==> config.mk <==
export PLATFORM = ihp-sg13g2
export DESIGN_NAME = div_16_flat
export DESIGN_NICKNAME = d
export VERILOG_FILES = /design/src/rtl/div_16_if.sv /design/src/rtl/div_16.sv /design/src/flat_wrapper.sv
export SDC_FILE = /design/constraint.sdc
export NUM_CORES = 1
export LEC_CHECK = 0
export ABC_AREA = 0
export BUFFER_PORTS_ARGS = -buffer_cell sg13g2_buf_2
export CAP_MARGIN = 15
export CORE_MARGIN = 22
export CORE_UTILIZATION = 35
export DETAILED_ROUTE_END_ITERATION = 7
export GPL_TIMING_DRIVEN = 1
export PLACE_DENSITY = 0.63
export SYNTH_ARGS = -nofsm -noshare
export SYNTH_HDL_FRONTEND = slang
export SYNTH_SLANG_ARGS = --single-unit
export TNS_END_PERCENT = 1
==> constraint.sdc <==
create_clock -name clk -period 2.2 [get_ports clk]
set_clock_uncertainty 0.2 [all_clocks]
set_input_delay 0.44 -clock clk [delete_from_list [all_inputs] [get_ports clk]]
set_output_delay 0.44 -clock clk [all_outputs]
set_load 0.01 [all_outputs]
==> src/rtl/div_16_if.sv <==
// Request/result bundle for the 16-bit divider: operands and start go in,
// registered results, status flags and the done/busy handshake come out.
interface div_16_if;
    logic        start;
    logic        op_sel;
    logic [15:0] A;
    logic [15:0] B;
    logic [15:0] quo;
    logic [15:0] rem;
    logic        busy;
    logic        done;
    logic        dz;
    logic        v;
    logic        n;
    logic        z;

    modport master (
        output start, op_sel, A, B,
        input  quo, rem, busy, done, dz, v, n, z
    );

    modport slave (
        input  start, op_sel, A, B,
        output quo, rem, busy, done, dz, v, n, z
    );
endinterface

==> src/rtl/div_16.sv <==
// 16-bit restoring divider, unsigned or signed (truncating toward zero),
// one quotient bit per cycle; divide-by-zero short-circuits straight to DONE.
module div_16 (
    input  logic     clk,
    input  logic     rst,
    div_16_if.slave  bus
);
    typedef enum logic [1:0] {IDLE, CALC, FIX, DONE} state_t;

    state_t      state_q, state_d;
    logic        op_q, op_d;
    logic        qneg_q, qneg_d;
    logic        rneg_q, rneg_d;
    logic        ovf_q, ovf_d;
    logic [3:0]  cnt_q, cnt_d;
    logic [16:0] pr_q, pr_d;
    logic [15:0] dvd_q, dvd_d;
    logic [15:0] dvs_q, dvs_d;
    logic [15:0] quo_q, quo_d;
    logic [15:0] rem_q, rem_d;
    logic        dz_q, dz_d;
    logic        v_q, v_d;

    logic [17:0] trial;
    logic [15:0] a_mag;
    logic [15:0] b_mag;

    // Shift the next dividend bit into the partial remainder and try subtracting.
    assign trial = {pr_q, dvd_q[15]} - {2'b00, dvs_q};
    assign a_mag = (bus.op_sel && bus.A[15]) ? (16'd0 - bus.A) : bus.A;
    assign b_mag = (bus.op_sel && bus.B[15]) ? (16'd0 - bus.B) : bus.B;

    always_comb begin
        state_d = state_q;
        op_d    = op_q;
        qneg_d  = qneg_q;
        rneg_d  = rneg_q;
        ovf_d   = ovf_q;
        cnt_d   = cnt_q;
        pr_d    = pr_q;
        dvd_d   = dvd_q;
        dvs_d   = dvs_q;
        quo_d   = quo_q;
        rem_d   = rem_q;
        dz_d    = dz_q;
        v_d     = v_q;

        case (state_q)
            IDLE, DONE: begin
                if (bus.start) begin
                    op_d   = bus.op_sel;
                    qneg_d = bus.A[15] ^ bus.B[15];
                    rneg_d = bus.A[15];
                    ovf_d  = bus.op_sel && (bus.A == 16'h8000) && (bus.B == 16'hFFFF);
                    dvd_d  = a_mag;
                    dvs_d  = b_mag;
                    pr_d   = 17'd0;
                    cnt_d  = 4'd0;
                    if (bus.B == 16'd0) begin
                        quo_d   = 16'hFFFF;
                        rem_d   = bus.A;
                        dz_d    = 1'b1;
                        v_d     = 1'b0;
                        state_d = DONE;
                    end else begin
                        state_d = CALC;
                    end
                end else begin
                    state_d = IDLE;
                end
            end
            CALC: begin
                pr_d  = trial[17] ? {pr_q[15:0], dvd_q[15]} : trial[16:0];
                dvd_d = {dvd_q[14:0], ~trial[17]};
                cnt_d = cnt_q + 4'd1;
                if (cnt_q == 4'd15) begin
                    state_d = FIX;
                end
            end
            FIX: begin
                // Overflow case needs no special result: |0x8000|/1 negated twice is 0x8000.
                quo_d   = (op_q && qneg_q) ? (16'd0 - dvd_q) : dvd_q;
                rem_d   = (op_q && rneg_q) ? (16'd0 - pr_q[15:0]) : pr_q[15:0];
                dz_d    = 1'b0;
                v_d     = ovf_q;
                state_d = DONE;
            end
            default: state_d = IDLE;
        endcase
    end

    always_ff @(posedge clk) begin
        if (rst) begin
            state_q <= IDLE;
            op_q    <= 1'b0;
            qneg_q  <= 1'b0;
            rneg_q  <= 1'b0;
            ovf_q   <= 1'b0;
            cnt_q   <= 4'd0;
            pr_q    <= 17'd0;
            dvd_q   <= 16'd0;
            dvs_q   <= 16'd0;
            quo_q   <= 16'd0;
            rem_q   <= 16'd0;
            dz_q    <= 1'b0;
            v_q     <= 1'b0;
        end else begin
            state_q <= state_d;
            op_q    <= op_d;
            qneg_q  <= qneg_d;
            rneg_q  <= rneg_d;
            ovf_q   <= ovf_d;
            cnt_q   <= cnt_d;
            pr_q    <= pr_d;
            dvd_q   <= dvd_d;
            dvs_q   <= dvs_d;
            quo_q   <= quo_d;
            rem_q   <= rem_d;
            dz_q    <= dz_d;
            v_q     <= v_d;
        end
    end

    assign bus.quo  = quo_q;
    assign bus.rem  = rem_q;
    assign bus.dz   = dz_q;
    assign bus.v    = v_q;
    assign bus.n    = quo_q[15];
    assign bus.z    = (quo_q == 16'd0);
    assign bus.busy = (state_q == CALC) || (state_q == FIX);
    assign bus.done = (state_q == DONE);
endmodule
==> src/flat_wrapper.sv <==
// flat-port wrapper written by rule: the top's interface ports become plain ports
module div_16_flat 
  (clk, rst, bus_start, bus_op_sel, bus_A, bus_B, bus_quo, bus_rem, bus_busy, bus_done, bus_dz, bus_v, bus_n, bus_z);
  div_16_if bus_i ();
  input  logic clk;
  input  logic rst;
  input wire logic [$bits(bus_i.start)-1:0] bus_start;
  input wire logic [$bits(bus_i.op_sel)-1:0] bus_op_sel;
  input wire logic [$bits(bus_i.A)-1:0] bus_A;
  input wire logic [$bits(bus_i.B)-1:0] bus_B;
  output wire logic [$bits(bus_i.quo)-1:0] bus_quo;
  output wire logic [$bits(bus_i.rem)-1:0] bus_rem;
  output wire logic [$bits(bus_i.busy)-1:0] bus_busy;
  output wire logic [$bits(bus_i.done)-1:0] bus_done;
  output wire logic [$bits(bus_i.dz)-1:0] bus_dz;
  output wire logic [$bits(bus_i.v)-1:0] bus_v;
  output wire logic [$bits(bus_i.n)-1:0] bus_n;
  output wire logic [$bits(bus_i.z)-1:0] bus_z;
  assign bus_i.start = bus_start;
  assign bus_i.op_sel = bus_op_sel;
  assign bus_i.A = bus_A;
  assign bus_i.B = bus_B;
  assign bus_quo = bus_i.quo;
  assign bus_rem = bus_i.rem;
  assign bus_busy = bus_i.busy;
  assign bus_done = bus_i.done;
  assign bus_dz = bus_i.dz;
  assign bus_v = bus_i.v;
  assign bus_n = bus_i.n;
  assign bus_z = bus_i.z;
  div_16 u_core (.clk(clk), .rst(rst), .bus(bus_i));
endmodule
==> ihp-sg13g2_excerpts/config.mk <==
# Excerpt of ihp-sg13g2/config.mk
# A value set with ?= is a default, which the design's own settings replace.
export DONT_USE_CELLS += \
sg13g2_lgcp_1 \
sg13g2_sighold \
sg13g2_slgcp_1 \
sg13g2_dfrbp_2
export IO_PLACER_V ?= Metal2
export IO_PLACER_H ?= Metal3
export CORE_MARGIN ?= 17.5
export PLACE_DENSITY ?= 0.65
export MIN_ROUTING_LAYER    ?= Metal2
export MAX_ROUTING_LAYER    ?= Metal5
==> ihp-sg13g2_excerpts/tech.lef <==
# Excerpt of ihp-sg13g2/lef/sg13g2_tech.lef
LAYER Metal1
  TYPE ROUTING ;
  DIRECTION HORIZONTAL ;
  PITCH 0.42 ;
  WIDTH 0.16 ;
END Metal1
LAYER Metal2
  TYPE ROUTING ;
  DIRECTION VERTICAL ;
  PITCH 0.48 ;
  WIDTH 0.20 ;
END Metal2
LAYER Metal3
  TYPE ROUTING ;
  DIRECTION HORIZONTAL ;
  PITCH 0.42 ;
  WIDTH 0.20 ;
END Metal3
LAYER Metal4
  TYPE ROUTING ;
  DIRECTION VERTICAL ;
  PITCH 0.48 ;
  WIDTH 0.20 ;
END Metal4
LAYER Metal5
  TYPE ROUTING ;
  DIRECTION HORIZONTAL ;
  PITCH 0.42 ;
  WIDTH 0.20 ;
END Metal5
# Excerpt of ihp-sg13g2/lef/sg13g2_stdcell.lef
SITE CoreSite
  CLASS CORE ;
  SIZE 0.48 BY 3.78 ;
END CoreSite
==> ihp-sg13g2_excerpts/setRC.tcl <==
# Excerpt of ihp-sg13g2/setRC.tcl
# Resistance in kohm and capacitance in pF, per um of wire. Final timing uses extracted values instead.
set_layer_rc -layer Metal2 -resistance 2.53519E-03 -capacitance 1.69121E-04
set_layer_rc -layer Metal3 -resistance 1.54329E-03 -capacitance 1.82832E-04
set_layer_rc -layer Metal4 -resistance 6.31424E-04 -capacitance 1.66454E-04
set_layer_rc -layer Metal5 -resistance 6.84051E-04 -capacitance 8.57431E-05
set_wire_rc -signal -resistance 2.07259E-03 -capacitance 1.73072E-04
set_wire_rc -clock -resistance 2.48603E-03 -capacitance 1.44812E-04
==> ihp-sg13g2_excerpts/cells.lib <==
/* Parts of the Liberty data used for synthesis and timing (excerpt, values as in the source).
   Cells: for some kinds of gate, the type with the most total area after synthesis of the first
   run. Some cells of the worst setup path after synthesis of the first run are included. Some of
   that path's arcs have their delay table, in full. Of an arc's conditions, only those that set its
   delay on the path are kept. Further tables are examples, with their first few index points only.
   Other cells, attributes and tables are omitted. */
/* ihp-sg13g2/lib/sg13g2_stdcell_typ_1p20V_25C.lib */
library (sg13g2_stdcell_typ_1p20V_25C) {
  delay_model : table_lookup;
  capacitive_load_unit (1,pf);
  leakage_power_unit : "1pW";
  time_unit : "1ns";
  voltage_unit : "1V";
  nom_temperature : 25;
  nom_voltage : 1.2;
  operating_conditions (sg13g2_stdcell_typ_1p20V_25C) {
    process : 1;
    temperature : 25;
    voltage : 1.2;
  }
  power_lut_template (POWER_7x7ds1) {
    variable_1 : input_transition_time;
    variable_2 : total_output_net_capacitance;
  }
  lu_table_template (TIMING_DELAY_7x7ds1) {
    variable_1 : input_net_transition;
    variable_2 : total_output_net_capacitance;
  }
  power_lut_template (passive_POWER_7x1ds1) {
    variable_1 : input_transition_time;
  }
  cell (sg13g2_a21oi_1) {
    area : 9.072;
    pin (Y) {
      direction : "output";
      function : "!((A1*A2)+B1)";
      timing () {
        related_pin : "B1";
        timing_sense : negative_unate;
        timing_type : combinational;
        when : "(A1 * !A2)";
        cell_fall (TIMING_DELAY_7x7ds1) {
          index_1 ("0.0186, 0.0966, 0.174, 0.3294, 0.6408, 1.263, 2.5074");
          index_2 ("0.001, 0.0234, 0.039, 0.0648, 0.108, 0.18, 0.3");
          values ( \
            "0.0222611, 0.0743531, 0.10908, 0.166455, 0.262454, 0.422416, 0.68893", \
            "0.0440485, 0.120523, 0.158282, 0.216673, 0.31273, 0.47274, 0.739557", \
            "0.0556424, 0.155019, 0.199287, 0.263072, 0.361697, 0.521813, 0.78804", \
            "0.0705636, 0.206756, 0.263456, 0.340963, 0.451861, 0.618426, 0.885465", \
            "0.0902977, 0.282609, 0.35997, 0.462048, 0.600134, 0.793414, 1.07854", \
            "0.11463, 0.387467, 0.498386, 0.638619, 0.826027, 1.07259, 1.41312", \
            "0.142128, 0.521548, 0.682962, 0.887897, 1.14802, 1.48885, 1.93339" \
          );
        }
      }
    }
    pin (A1) {
      direction : "input";
      capacitance : 0.00301392;
    }
    pin (A2) {
      direction : "input";
      capacitance : 0.00304949;
    }
    pin (B1) {
      direction : "input";
      capacitance : 0.00287829;
    }
  }
  cell (sg13g2_dfrbpq_1) {
    area : 48.9888;
    cell_leakage_power : 510.516;
    pin (Q) {
      direction : "output";
      function : "IQ";
    }
    pin (CLK) {
      direction : "input";
      capacitance : 0.00276968;
      internal_power () {
        rise_power (passive_POWER_7x1ds1) {
          index_1 ("0.0186, 0.0966, 0.174");
          values ( \
            "0.0110468, 0.0106605, 0.0106869" \
          );
        }
      }
    }
    pin (D) {
      direction : "input";
      capacitance : 0.00141962;
    }
    pin (RESET_B) {
      direction : "input";
      capacitance : 0.00508666;
    }
    ff (IQ,IQN) {
      clear : "RESET_B'";
      clocked_on : "CLK";
      next_state : "D";
    }
  }
  cell (sg13g2_nand2b_1) {
    area : 9.072;
    pin (Y) {
      direction : "output";
      function : "!(!A_N*B)";
      timing () {
        related_pin : "B";
        timing_sense : negative_unate;
        timing_type : combinational;
        cell_fall (TIMING_DELAY_7x7ds1) {
          index_1 ("0.0186, 0.0966, 0.174, 0.3294, 0.6408, 1.263, 2.5074");
          index_2 ("0.001, 0.0234, 0.039, 0.0648, 0.108, 0.18, 0.3");
          values ( \
            "0.0378554, 0.132506, 0.196462, 0.302053, 0.478916, 0.773413, 1.26427", \
            "0.0611691, 0.167966, 0.232847, 0.338875, 0.515902, 0.81089, 1.30158", \
            "0.0754259, 0.198831, 0.266945, 0.37446, 0.551809, 0.846785, 1.33795", \
            "0.0940075, 0.24977, 0.326231, 0.441276, 0.622631, 0.918241, 1.40941", \
            "0.118875, 0.329258, 0.423382, 0.556032, 0.754215, 1.0608, 1.55492", \
            "0.15409, 0.447406, 0.570418, 0.737968, 0.97323, 1.31611, 1.83709", \
            "0.205912, 0.609021, 0.783527, 1.00924, 1.31097, 1.72908, 2.32408" \
          );
        }
      }
    }
    pin (A_N) {
      direction : "input";
      capacitance : 0.00224218;
    }
    pin (B) {
      direction : "input";
      capacitance : 0.00302537;
    }
  }
  cell (sg13g2_nor2_1) {
    area : 7.2576;
    cell_leakage_power : 82.9235;
    pin (Y) {
      direction : "output";
      function : "!(A+B)";
    }
    pin (A) {
      direction : "input";
      capacitance : 0.00304068;
    }
    pin (B) {
      direction : "input";
      capacitance : 0.00291906;
    }
  }
  cell (sg13g2_xnor2_1) {
    area : 14.5152;
    cell_leakage_power : 194.767;
    pin (Y) {
      direction : "output";
      function : "!(A^B)";
      internal_power () {
        related_pin : "B";
        rise_power (POWER_7x7ds1) {
          index_1 ("0.0186, 0.0966, 0.174");
          index_2 ("0.001, 0.0234, 0.039");
          values ( \
            "0.00795466, 0.0079216, 0.00774113", \
            "0.00761747, 0.00777512, 0.00773681", \
            "0.00762305, 0.00778906, 0.00773407" \
          );
        }
      }
    }
    pin (A) {
      direction : "input";
      capacitance : 0.00562179;
    }
    pin (B) {
      direction : "input";
      capacitance : 0.00508831;
    }
  }
}
Cells and area after synthesis of the first run, for the excerpt's cell types
- instances and area (library cell ; number ; total area (um^2)):
    dfrbpq_1 ; 93 ; 4556.0
    xnor2_1 ; 54 ; 783.8
    nor2_1 ; 104 ; 754.8
    a21oi_1 ; 73 ; 662.3
    nand2b_1 ; 23 ; 208.7
    other types (31) ; 514 ; 4887.4
    total ; 861 ; 11852.9

Cell delays on the worst setup path before layout of the first run
OpenSTA, ideal clock, no wires.
- kind: in2reg
- arrival at the input port: 0.4400 ns
- arcs (library cell ; timing arc ; edges ; input slew (ns) ; output load (pF) ; cell delay (ns)):
    buf_4 ; A to X ; fall to fall ; 0.0000 ; 0.0207 ; 0.0671
    nor4_2 ; A to Y ; fall to rise ; 0.0301 ; 0.0087 ; 0.1613
    nand4_1 ; D to Y ; rise to fall ; 0.1347 ; 0.0027 ; 0.1318
    nor4_1 ; D to Y ; fall to rise ; 0.0749 ; 0.0062 ; 0.1511
    nand2b_1 ; B to Y ; rise to fall ; 0.1686 ; 0.0114 ; 0.1312
    nor3_2 ; C to Y ; fall to rise ; 0.0936 ; 0.0087 ; 0.1045
    nand2b_1 ; B to Y ; rise to fall ; 0.1008 ; 0.0114 ; 0.1117
    nor4_2 ; D to Y ; fall to rise ; 0.0847 ; 0.0118 ; 0.1485
    nand2b_2 ; B to Y ; rise to fall ; 0.1642 ; 0.0120 ; 0.0932
    buf_2 ; A to X ; fall to fall ; 0.0715 ; 0.0315 ; 0.1273
    o21ai_1 ; A2 to Y ; fall to rise ; 0.0608 ; 0.0030 ; 0.0884
    a21oi_1 ; B1 to Y ; rise to fall ; 0.0719 ; 0.0014 ; 0.0385
- data arrival time: 1.7946 ns
- required time: 1.8739 ns
- slack: 0.0792 ns

==> metrics.md, run 1 <==
| Metric | Value |
|---|---|
| Die area | `52000 µm²` |
| Area Growth Syn to Fin | `22.2%` |
| Yosys synthesis warning count | `1` |
| Row count | `48` |
| Tmin final | `2.23 ns` |
| Total GRT Usage | `7.27%` |
| Fin util | `43.4%` |
| Min-Delay Path Depth | `2` |
| Netlist cell types | `36` |
| Vert. Die Dim | `228 µm` |
| CP Data Required Time | `2.15 ns` |
| DR DRC count | `0` |
| Failing checks | `fanout limit, setup timing` |
| Filler cell count in the final layout | `2138` |
| Vias in the first global route | `6463` |
| Slew @ Worst Pin | `0.392 ns` |
| CP dominant cell by count | `a221oi_1` |
| Routed Antenna Nets | `0` |
| Max stage delay cell, worst path | `a221oi_1` |
| Drt pass-1 iters | `4` |
| Worst setup margin | `-0.0292 ns` |
| Slew Viols, Final | `0` |
| Most frequent cells in the layout | `111 x buf_1, 104 x nor2_1, 93 x tiehi` |
| Setup TNS after final layout | `-0.0737 ns` |
| Largest net degree at the start of global routing | `17` |
| Reg area | `4570 µm²` |
| Global route overflow | `0` |
| H-Tree Depth | `4` |
| Synth Flop Type | `dfrbpq_1` |
| Final Hold Fails | `0` |
| CP endpoint kind | `flip-flop` |
| CTS Buf Count | `17` |
| Power, Total | `5.19 mW` |
| Final setup fails | `7` |
| CTS Root Cell | `buf_8` |
| Hold_buf cts | `0` |
| Core area | `33400 µm²` |
| Worst-path clk slew | `0.03 ns` |
| CP Class | `flip-flop to flip-flop` |
| Max stage delay on crit path | `0.26 ns` |
| Power Density | `358 nW/µm²` |
| Max-Cap Viols | `0` |
| Post-synthesis area per instance | `13.8 µm²` |
| Total wire length | `27800 µm` |
| Vias/cell | `5.76` |
| Status | `complete, but fails checks` |
| Total Nets Final | `1138` |
| Worst Hold Class | `flip-flop to flip-flop` |
| Die X | `228 µm` |
| RSZ-0062 raised after global routing | `yes` |
| Starting density of the core | `35.5%` |
| Synth Register Bits | `93` |
| Hpwl dp | `22600 µm` |
| WHS | `0.0886 ns` |
| Ant. Diodes | `0` |
| Leak | `1230 nW` |
| CP cell instances | `buf_2 -> nor2b_2 -> a221oi_1 -> o21ai_1 -> a221oi_1 -> buf_1 -> nor2_2 -> a221oi_1 -> buf_1 -> xnor2_1 -> buf_2 -> nand3b_1 -> xor2_1 -> o21ai_1` |
| Post-route insts no fill | `1103` |
| Layout cell share with drive strength beyond 1 | `13.0%` |
| Final period util | `101%` |
| Area post-placement | `13600 µm²` |
| CP top delay family | `compound AO/OA/AOI/OAI gates` |
| Crit path max fanout | `3` |
| Post-synthesis cell area | `11900 µm²` |
| Initial DRC count | `268` |
| R2R cell count | `14` |
| Final instance area | `14500 µm²` |
| Via count | `6351` |
| Worst skew pair latency | `0.30 ns` |
| Crit path depth | `14` |
| DR WL/cell | `25.2 µm` |
| Achievable Freq | `449 MHz` |
| Placer Congestion | `0.535` |
| Io pins | `74` |
| Cells after synthesis | `861` |
| Leading cell type in the layout, fill and taps excluded | `buf_1` |
| Peak VDD IR | `0.00702 V` |
| Initial antenna violation count | `0` |
| Num Clock Sinks | `93` |
| Tap Cells | `0` |
| CP Launch Type | `flip-flop` |
| Wire length of the first global-routing pass | `43400 µm` |
| Buffers from clock root to sink, at most | `2` |
| IO Port Bufs | `73` |
| CTS tree | `done` |
| Max-fanout violation count | `1` |
| DP Worst Slack | `-0.0404 ns` |
| Area of the multi-input gates | `6450 µm²` |
| CP Buf/Inv Count | `4` |
| Register area share after synthesis | `38.4%` |
| Placed insts | `1076` |
| CP arrival | `2.18 ns` |
| Worst relative slew slack | `84.4%` |
==> Yosys cell counts (all sizes together), types with 6 or more instances <==
cell type  instances  area share [%]
xor2              29             3.6
a22oi             16             1.5
nand2b            25             2.0
xnor2             54             6.6
inv               47             2.2
a21oi             73             5.6
a21o              11             1.2
dfrbpq            93              38
nand3b             6            0.64
and2              18             1.4
or3                6            0.64
nor2b             15             1.2
nor3              59             4.8
nor4              17             2.0
nor2             106             6.6
a221oi            16             2.0
o21ai             76             5.8
nand4              6            0.55
nand2             83             5.1
nand3             10            0.77
buf               76             5.6
==> final timing paths <==
| path | start | to | slack (ns) |
|---|---|---|---|
| setup / recovery | u_core.pr_q[2]$_SDFFE_PP0P_ | u_core.pr_q[2]$_SDFFE_PP0P_ | -0.03 |
| hold / removal | u_core.bus.rem[11]$_SDFFE_PP0P_ | u_core.bus.rem[11]$_SDFFE_PP0P_ | 0.09 |
| hold reg to reg | u_core.bus.rem[11]$_SDFFE_PP0P_ | u_core.bus.rem[11]$_SDFFE_PP0P_ | 0.09 |
| setup reg to reg | u_core.pr_q[2]$_SDFFE_PP0P_ | u_core.pr_q[2]$_SDFFE_PP0P_ | -0.03 |
==> flip-flops by register name (all words and copies together), names as in the netlist <==
signal          flops
u_core.cnt_q        4
u_core.bus.dz       1
u_core.state_q      2
u_core.pr_q        17
u_core.rneg_q       1
u_core.dvd_q       16
u_core.dvs_q       16
u_core.ovf_q        1
u_core.bus.v        1
u_core.bus.quo     16
u_core.bus.rem     16
u_core.op_q         1
u_core.qneg_q       1
==> worst register-to-register path, stage delays in order (launching register included) <==
cell      delay [ns]
dfrbpq_1        0.18
buf_2           0.08
nor2b_2         0.08
a221oi_1        0.09
o21ai_1         0.12
a221oi_1        0.26
buf_1           0.13
nor2_2          0.04
a221oi_1        0.21
buf_1           0.13
xnor2_1         0.09
buf_2           0.11
nand3b_1        0.10
xor2_1          0.12
o21ai_1         0.13
==> cell type report <==
cell class / instances / area share [%]
clock buffers: 17 / 5.17
inverters: 47 / 1.77
clock inverters: 3 / 0.113
tie cells: 93 / 4.66
repair buffers: 206 / 12.2
multi-input cells: 644 / 44.5
flip-flops and latches: 93 / 31.5
==> kinds of logic after synthesis <==
kind of cell	Yosys count	synth area share [%]
AND/OR/NAND/NOR	367	27.3
AO/OA/AOI/OAI	192	16.0
buffers and inverters	123	7.75
flip-flops	93	38.4
XOR/XNOR	83	10.2
multiplexers	2	0.306
other	1	0.0612
==> layer usage <==
| layer | routed length (µm) | global-route usage (%) |
|---|---|---|
| Metal2 | 14400 | 17.7 |
| Metal3 | 12700 | 11.9 |
| Metal4 | 671 | 0.0512 |
| Metal5 | 6 | 0 |
==> repair_timing <==
item | CTS | global route
setup buffers | 3 | 4
setup endpoints to repair | 3 | 22
pin swaps | 5 | 19
gates resized for setup | 0 | 20
==> where the power goes <==
group          internal [mW]  total (mW)  switching (mW)
clock network           1.09        1.64           0.542
registers               2.47        2.56          0.0914
logic                  0.431       0.995           0.564
Note: power is estimated with default switching activity, not from simulation.
==> run 2: changes to the inputs <==
--- a/config.mk
+++ b/config.mk
@@ -12,7 +12,7 @@
 export CORE_UTILIZATION = 35
 export DETAILED_ROUTE_END_ITERATION = 7
 export GPL_TIMING_DRIVEN = 1
-export PLACE_DENSITY = 0.63
+export PLACE_DENSITY = 0.61
 export SYNTH_ARGS = -nofsm -noshare
 export SYNTH_HDL_FRONTEND = slang
 export SYNTH_SLANG_ARGS = --single-unit
==> constraint.sdc (replaced) <==
create_clock -name clk -period 2.75 [get_ports clk]
set_clock_uncertainty 0.2 [all_clocks]
set_input_delay 0.55 -clock clk [delete_from_list [all_inputs] [get_ports clk]]
set_output_delay 0.55 -clock clk [all_outputs]
set_load 0.01 [all_outputs]
==> run 2 against run 1 <==
The run ends with fanout limit unresolved. Sequential cell count unchanged. Routed wire length down 3.9%. Critical path depth is 2 lower. Register-to-register slack improved by 0.31 ns. Combinational power decreased by 29%. Die area unchanged. Critical path type unchanged. Largest power group unchanged.
==> metrics.md, run 2 (same netlist as run 1, synthesis figures left out) <==
| Metric | Value |
|---|---|
| Status | `complete, but fails checks (unchanged)` |
| Failing checks | `fanout limit (was fanout limit, setup timing)` |
| Final setup fails | `0 (was 7)` |
| CP cell instances | `nor2b_1 -> a221oi_1 -> o21ai_1 -> a221oi_1 -> or3_1 -> a221oi_1 -> buf_1 -> nor3_1 -> nor4_2 -> buf_8 -> o21ai_1 -> or3_1 (was buf_2 -> nor2b_2 -> a221oi_1 -> o21ai_1 -> a221oi_1 -> buf_1 -> nor2_2 -> a221oi_1 -> buf_1 -> xnor2_1 -> buf_2 -> nand3b_1 -> xor2_1 -> o21ai_1)` |
| Largest register FFs | `17 (unchanged)` |
| Hpwl dp | `21400 µm (was 22600 µm)` |
| CP dominant cell by count | `a221oi_1 (unchanged)` |
| Layout cell share with drive strength beyond 1 | `10.8% (was 13.0%)` |
| H-Tree Depth | `4 (unchanged)` |
| Leading cell type in the layout, fill and taps excluded | `nor2_1 (was buf_1)` |
| DR WL/cell | `25.9 µm (was 25.2 µm)` |
| Achievable Freq | `405 MHz (was 449 MHz)` |
| Placer Congestion | `0.529 (was 0.535)` |
| Max-fanout violation count | `1 (unchanged)` |
| Core area | `33400 µm² (unchanged)` |
| Die X | `228 µm (unchanged)` |
| IO Port Bufs | `73 (unchanged)` |
| Crit Reg-Reg Endpoint | `u_core.pr_q[10]$_SDFFE_PP0P_ (was u_core.pr_q[2]$_SDFFE_PP0P_)` |
| Peak VDD IR | `0.0153 V (was 0.00702 V)` |
| CP endpoint kind | `flip-flop (unchanged)` |
| WHS | `0.0868 ns (was 0.0886 ns)` |
| Via count | `6064 (was 6351)` |
| Final period util | `89.7% (was 101%)` |
| Setup TNS after final layout | `0 ns (was -0.0737 ns)` |
| RSZ-0062 raised after global routing | `no (was yes)` |
| Initial DRC count | `280 (was 268)` |
| Drt pass-1 iters | `6 (was 4)` |
| Vias in the first global route | `6100 (was 6463)` |
| Largest net degree at the start of global routing | `17 (unchanged)` |
| Worst-path clk slew | `0.03 ns (about the same)` |
| Tmin final | `2.47 ns (was 2.23 ns)` |
| CP Launch Type | `flip-flop (unchanged)` |
| Worst r2r src | `u_core.pr_q[4]$_SDFFE_PP0P_ (was u_core.pr_q[2]$_SDFFE_PP0P_)` |
| CTS Root Cell | `buf_8 (unchanged)` |
| Tap Cells | `0 (unchanged)` |
| Worst Hold Class | `flip-flop to flip-flop (unchanged)` |
| Top reg by flops | `u_core.pr_q (unchanged)` |
| DR DRC count | `0 (unchanged)` |
| Io pins | `74 (unchanged)` |
| Routed Antenna Nets | `0 (unchanged)` |
| Die area | `52000 µm² (unchanged)` |
| Vert. Die Dim | `228 µm (unchanged)` |
| Power Density | `295 nW/µm² (was 358 nW/µm²)` |
| Starting density of the core | `35.5% (unchanged)` |
| PostCTS Resize Cnt | `0 (unchanged)` |
| Total Nets Final | `1066 (was 1138)` |
| R2R cell count | `12 (was 14)` |
| Final Hold Fails | `0 (unchanged)` |
| Total wire length | `26800 µm (was 27800 µm)` |
| Leak | `1280 nW (was 1230 nW)` |
| Fin util | `41.3% (was 43.4%)` |
| Row count | `48 (unchanged)` |
| Wire length of the first global-routing pass | `40400 µm (was 43400 µm)` |
| CTS Buf Count | `17 (unchanged)` |
| Slew Viols, Final | `0 (unchanged)` |
| Crit path max fanout | `8 (was 3)` |
| Most frequent cells in the layout | `104 x nor2_1, 93 x dfrbpq_1, 93 x tiehi (was 111 x buf_1, 104 x nor2_1, 93 x tiehi)` |
| Register-to-register setup slack | `0.28 ns (was -0.03 ns)` |
| CP arrival | `2.45 ns (was 2.18 ns)` |
| End point of the critical path | `u_core.pr_q[10]$_SDFFE_PP0P_ (was u_core.pr_q[2]$_SDFFE_PP0P_)` |
| Max stage delay on crit path | `0.33 ns (was 0.26 ns)` |
| Crit. Startpoint | `u_core.pr_q[4]$_SDFFE_PP0P_ (was u_core.pr_q[2]$_SDFFE_PP0P_)` |
| CP Data Required Time | `2.73 ns (was 2.15 ns)` |
| Max stage delay cell, worst path | `nor4_2 (was a221oi_1)` |
| CTS tree | `done (unchanged)` |
| Buffers from clock root to sink, at most | `2 (unchanged)` |
| Vias/cell | `5.88 (was 5.76)` |
| Ant. Diodes | `0 (unchanged)` |
| Min-Delay Path Depth | `2 (unchanged)` |
| Max-Cap Viols | `0 (unchanged)` |
| CP Class | `flip-flop to flip-flop (unchanged)` |
| Total GRT Usage | `6.88% (was 7.27%)` |
| Num Clock Sinks | `93 (unchanged)` |
| Area Growth Syn to Fin | `16.3% (was 22.2%)` |
| Hold_buf cts | `0 (unchanged)` |
| Worst relative slew slack | `80.4% (was 84.4%)` |
| Setup bufs post-CTS | `0 (was 3)` |
| Slew @ Worst Pin | `0.490 ns (was 0.392 ns)` |
| Global route overflow | `0 (unchanged)` |
| Worst skew pair latency | `0.30 ns (about the same)` |
| Initial antenna violation count | `0 (unchanged)` |
run 2: changes by cell type in the layout (fill, tap and decap cells not counted), moves of 3 or more:
cell      change
nor4_2        -3
nor3_2        -3
nor3_1        +3
dfrbpq_2      -5
buf_8         -3
dfrbpq_1      +5
buf_2        -11
nor4_1        +3
buf_1        -56
run 2: power breakdown:
part	internal [mW]	switching [mW]
combinational	0.297	0.414
sequential	1.97	0.0783
clock	0.874	0.431
total	3.14	0.924
run 2: final cells by class:
cell class                 count  area, µm²
fill                        2127      19600
multi-input combinational    644       6370
sequential                    93       4560
timing repair buffer         134       1160
clock buffer                  17        749
tie                           93        675
inverter                      47        256
clock inverter                 3       16.3
run 2: through the flow:
| step | setup WS, ns | area [µm²] | instances | power, mW |
|---|---|---|---|---|
| after detailed placement | 0.149 | 13000 | 1011 | 2.77 |
| final | 0.283 | 13800 | 1031 | 4.07 |
| after CTS | 0.296 | 13800 | 1031 | 4.09 |
| after global routing | 0.140 | 13800 | 1031 | 4.23 |
| after global placement | 0.231 | 13000 | 1011 | 2.77 |
| after floorplan | 0.519 | 12500 | 953 | 2.56 |
run 2: critical path: cells and delay by family (launching register included):
family | cells | cell delay [ns]
simple gates | 5 | 0.96
flops | 1 | 0.27
compound gates | 5 | 0.56
buf+inv | 2 | 0.37
run 2: worst min path at each step:
stage / startpoint / end / slack [ns]
5_1_grt: u_core.bus.rem[12]$_SDFFE_PP0P_ / u_core.bus.rem[12]$_SDFFE_PP0P_ / 0.10
3_3_place_gp: u_core.bus.rem[3]$_SDFFE_PP0P_ / u_core.bus.rem[3]$_SDFFE_PP0P_ / 0.08
2_1_floorplan: u_core.ovf_q$_SDFFE_PP0P_ / u_core.bus.v$_SDFFE_PP0P_ / 0.07
4_1_cts: u_core.bus.rem[7]$_SDFFE_PP0P_ / u_core.bus.rem[7]$_SDFFE_PP0P_ / 0.09
3_5_place_dp: u_core.bus.rem[5]$_SDFFE_PP0P_ / u_core.bus.rem[5]$_SDFFE_PP0P_ / 0.08
6_report: u_core.bus.rem[12]$_SDFFE_PP0P_ / u_core.bus.rem[12]$_SDFFE_PP0P_ / 0.09
run 2: layer usage:
layer | wire length [µm] | track usage (%) | part of all wire [%]
Metal4 | 535 | 0.00854 | 2.0
Metal2 | 13800 | 16.7 | 52
Metal5 | 0 | 0 | 0
Metal3 | 12400 | 11.4 | 46
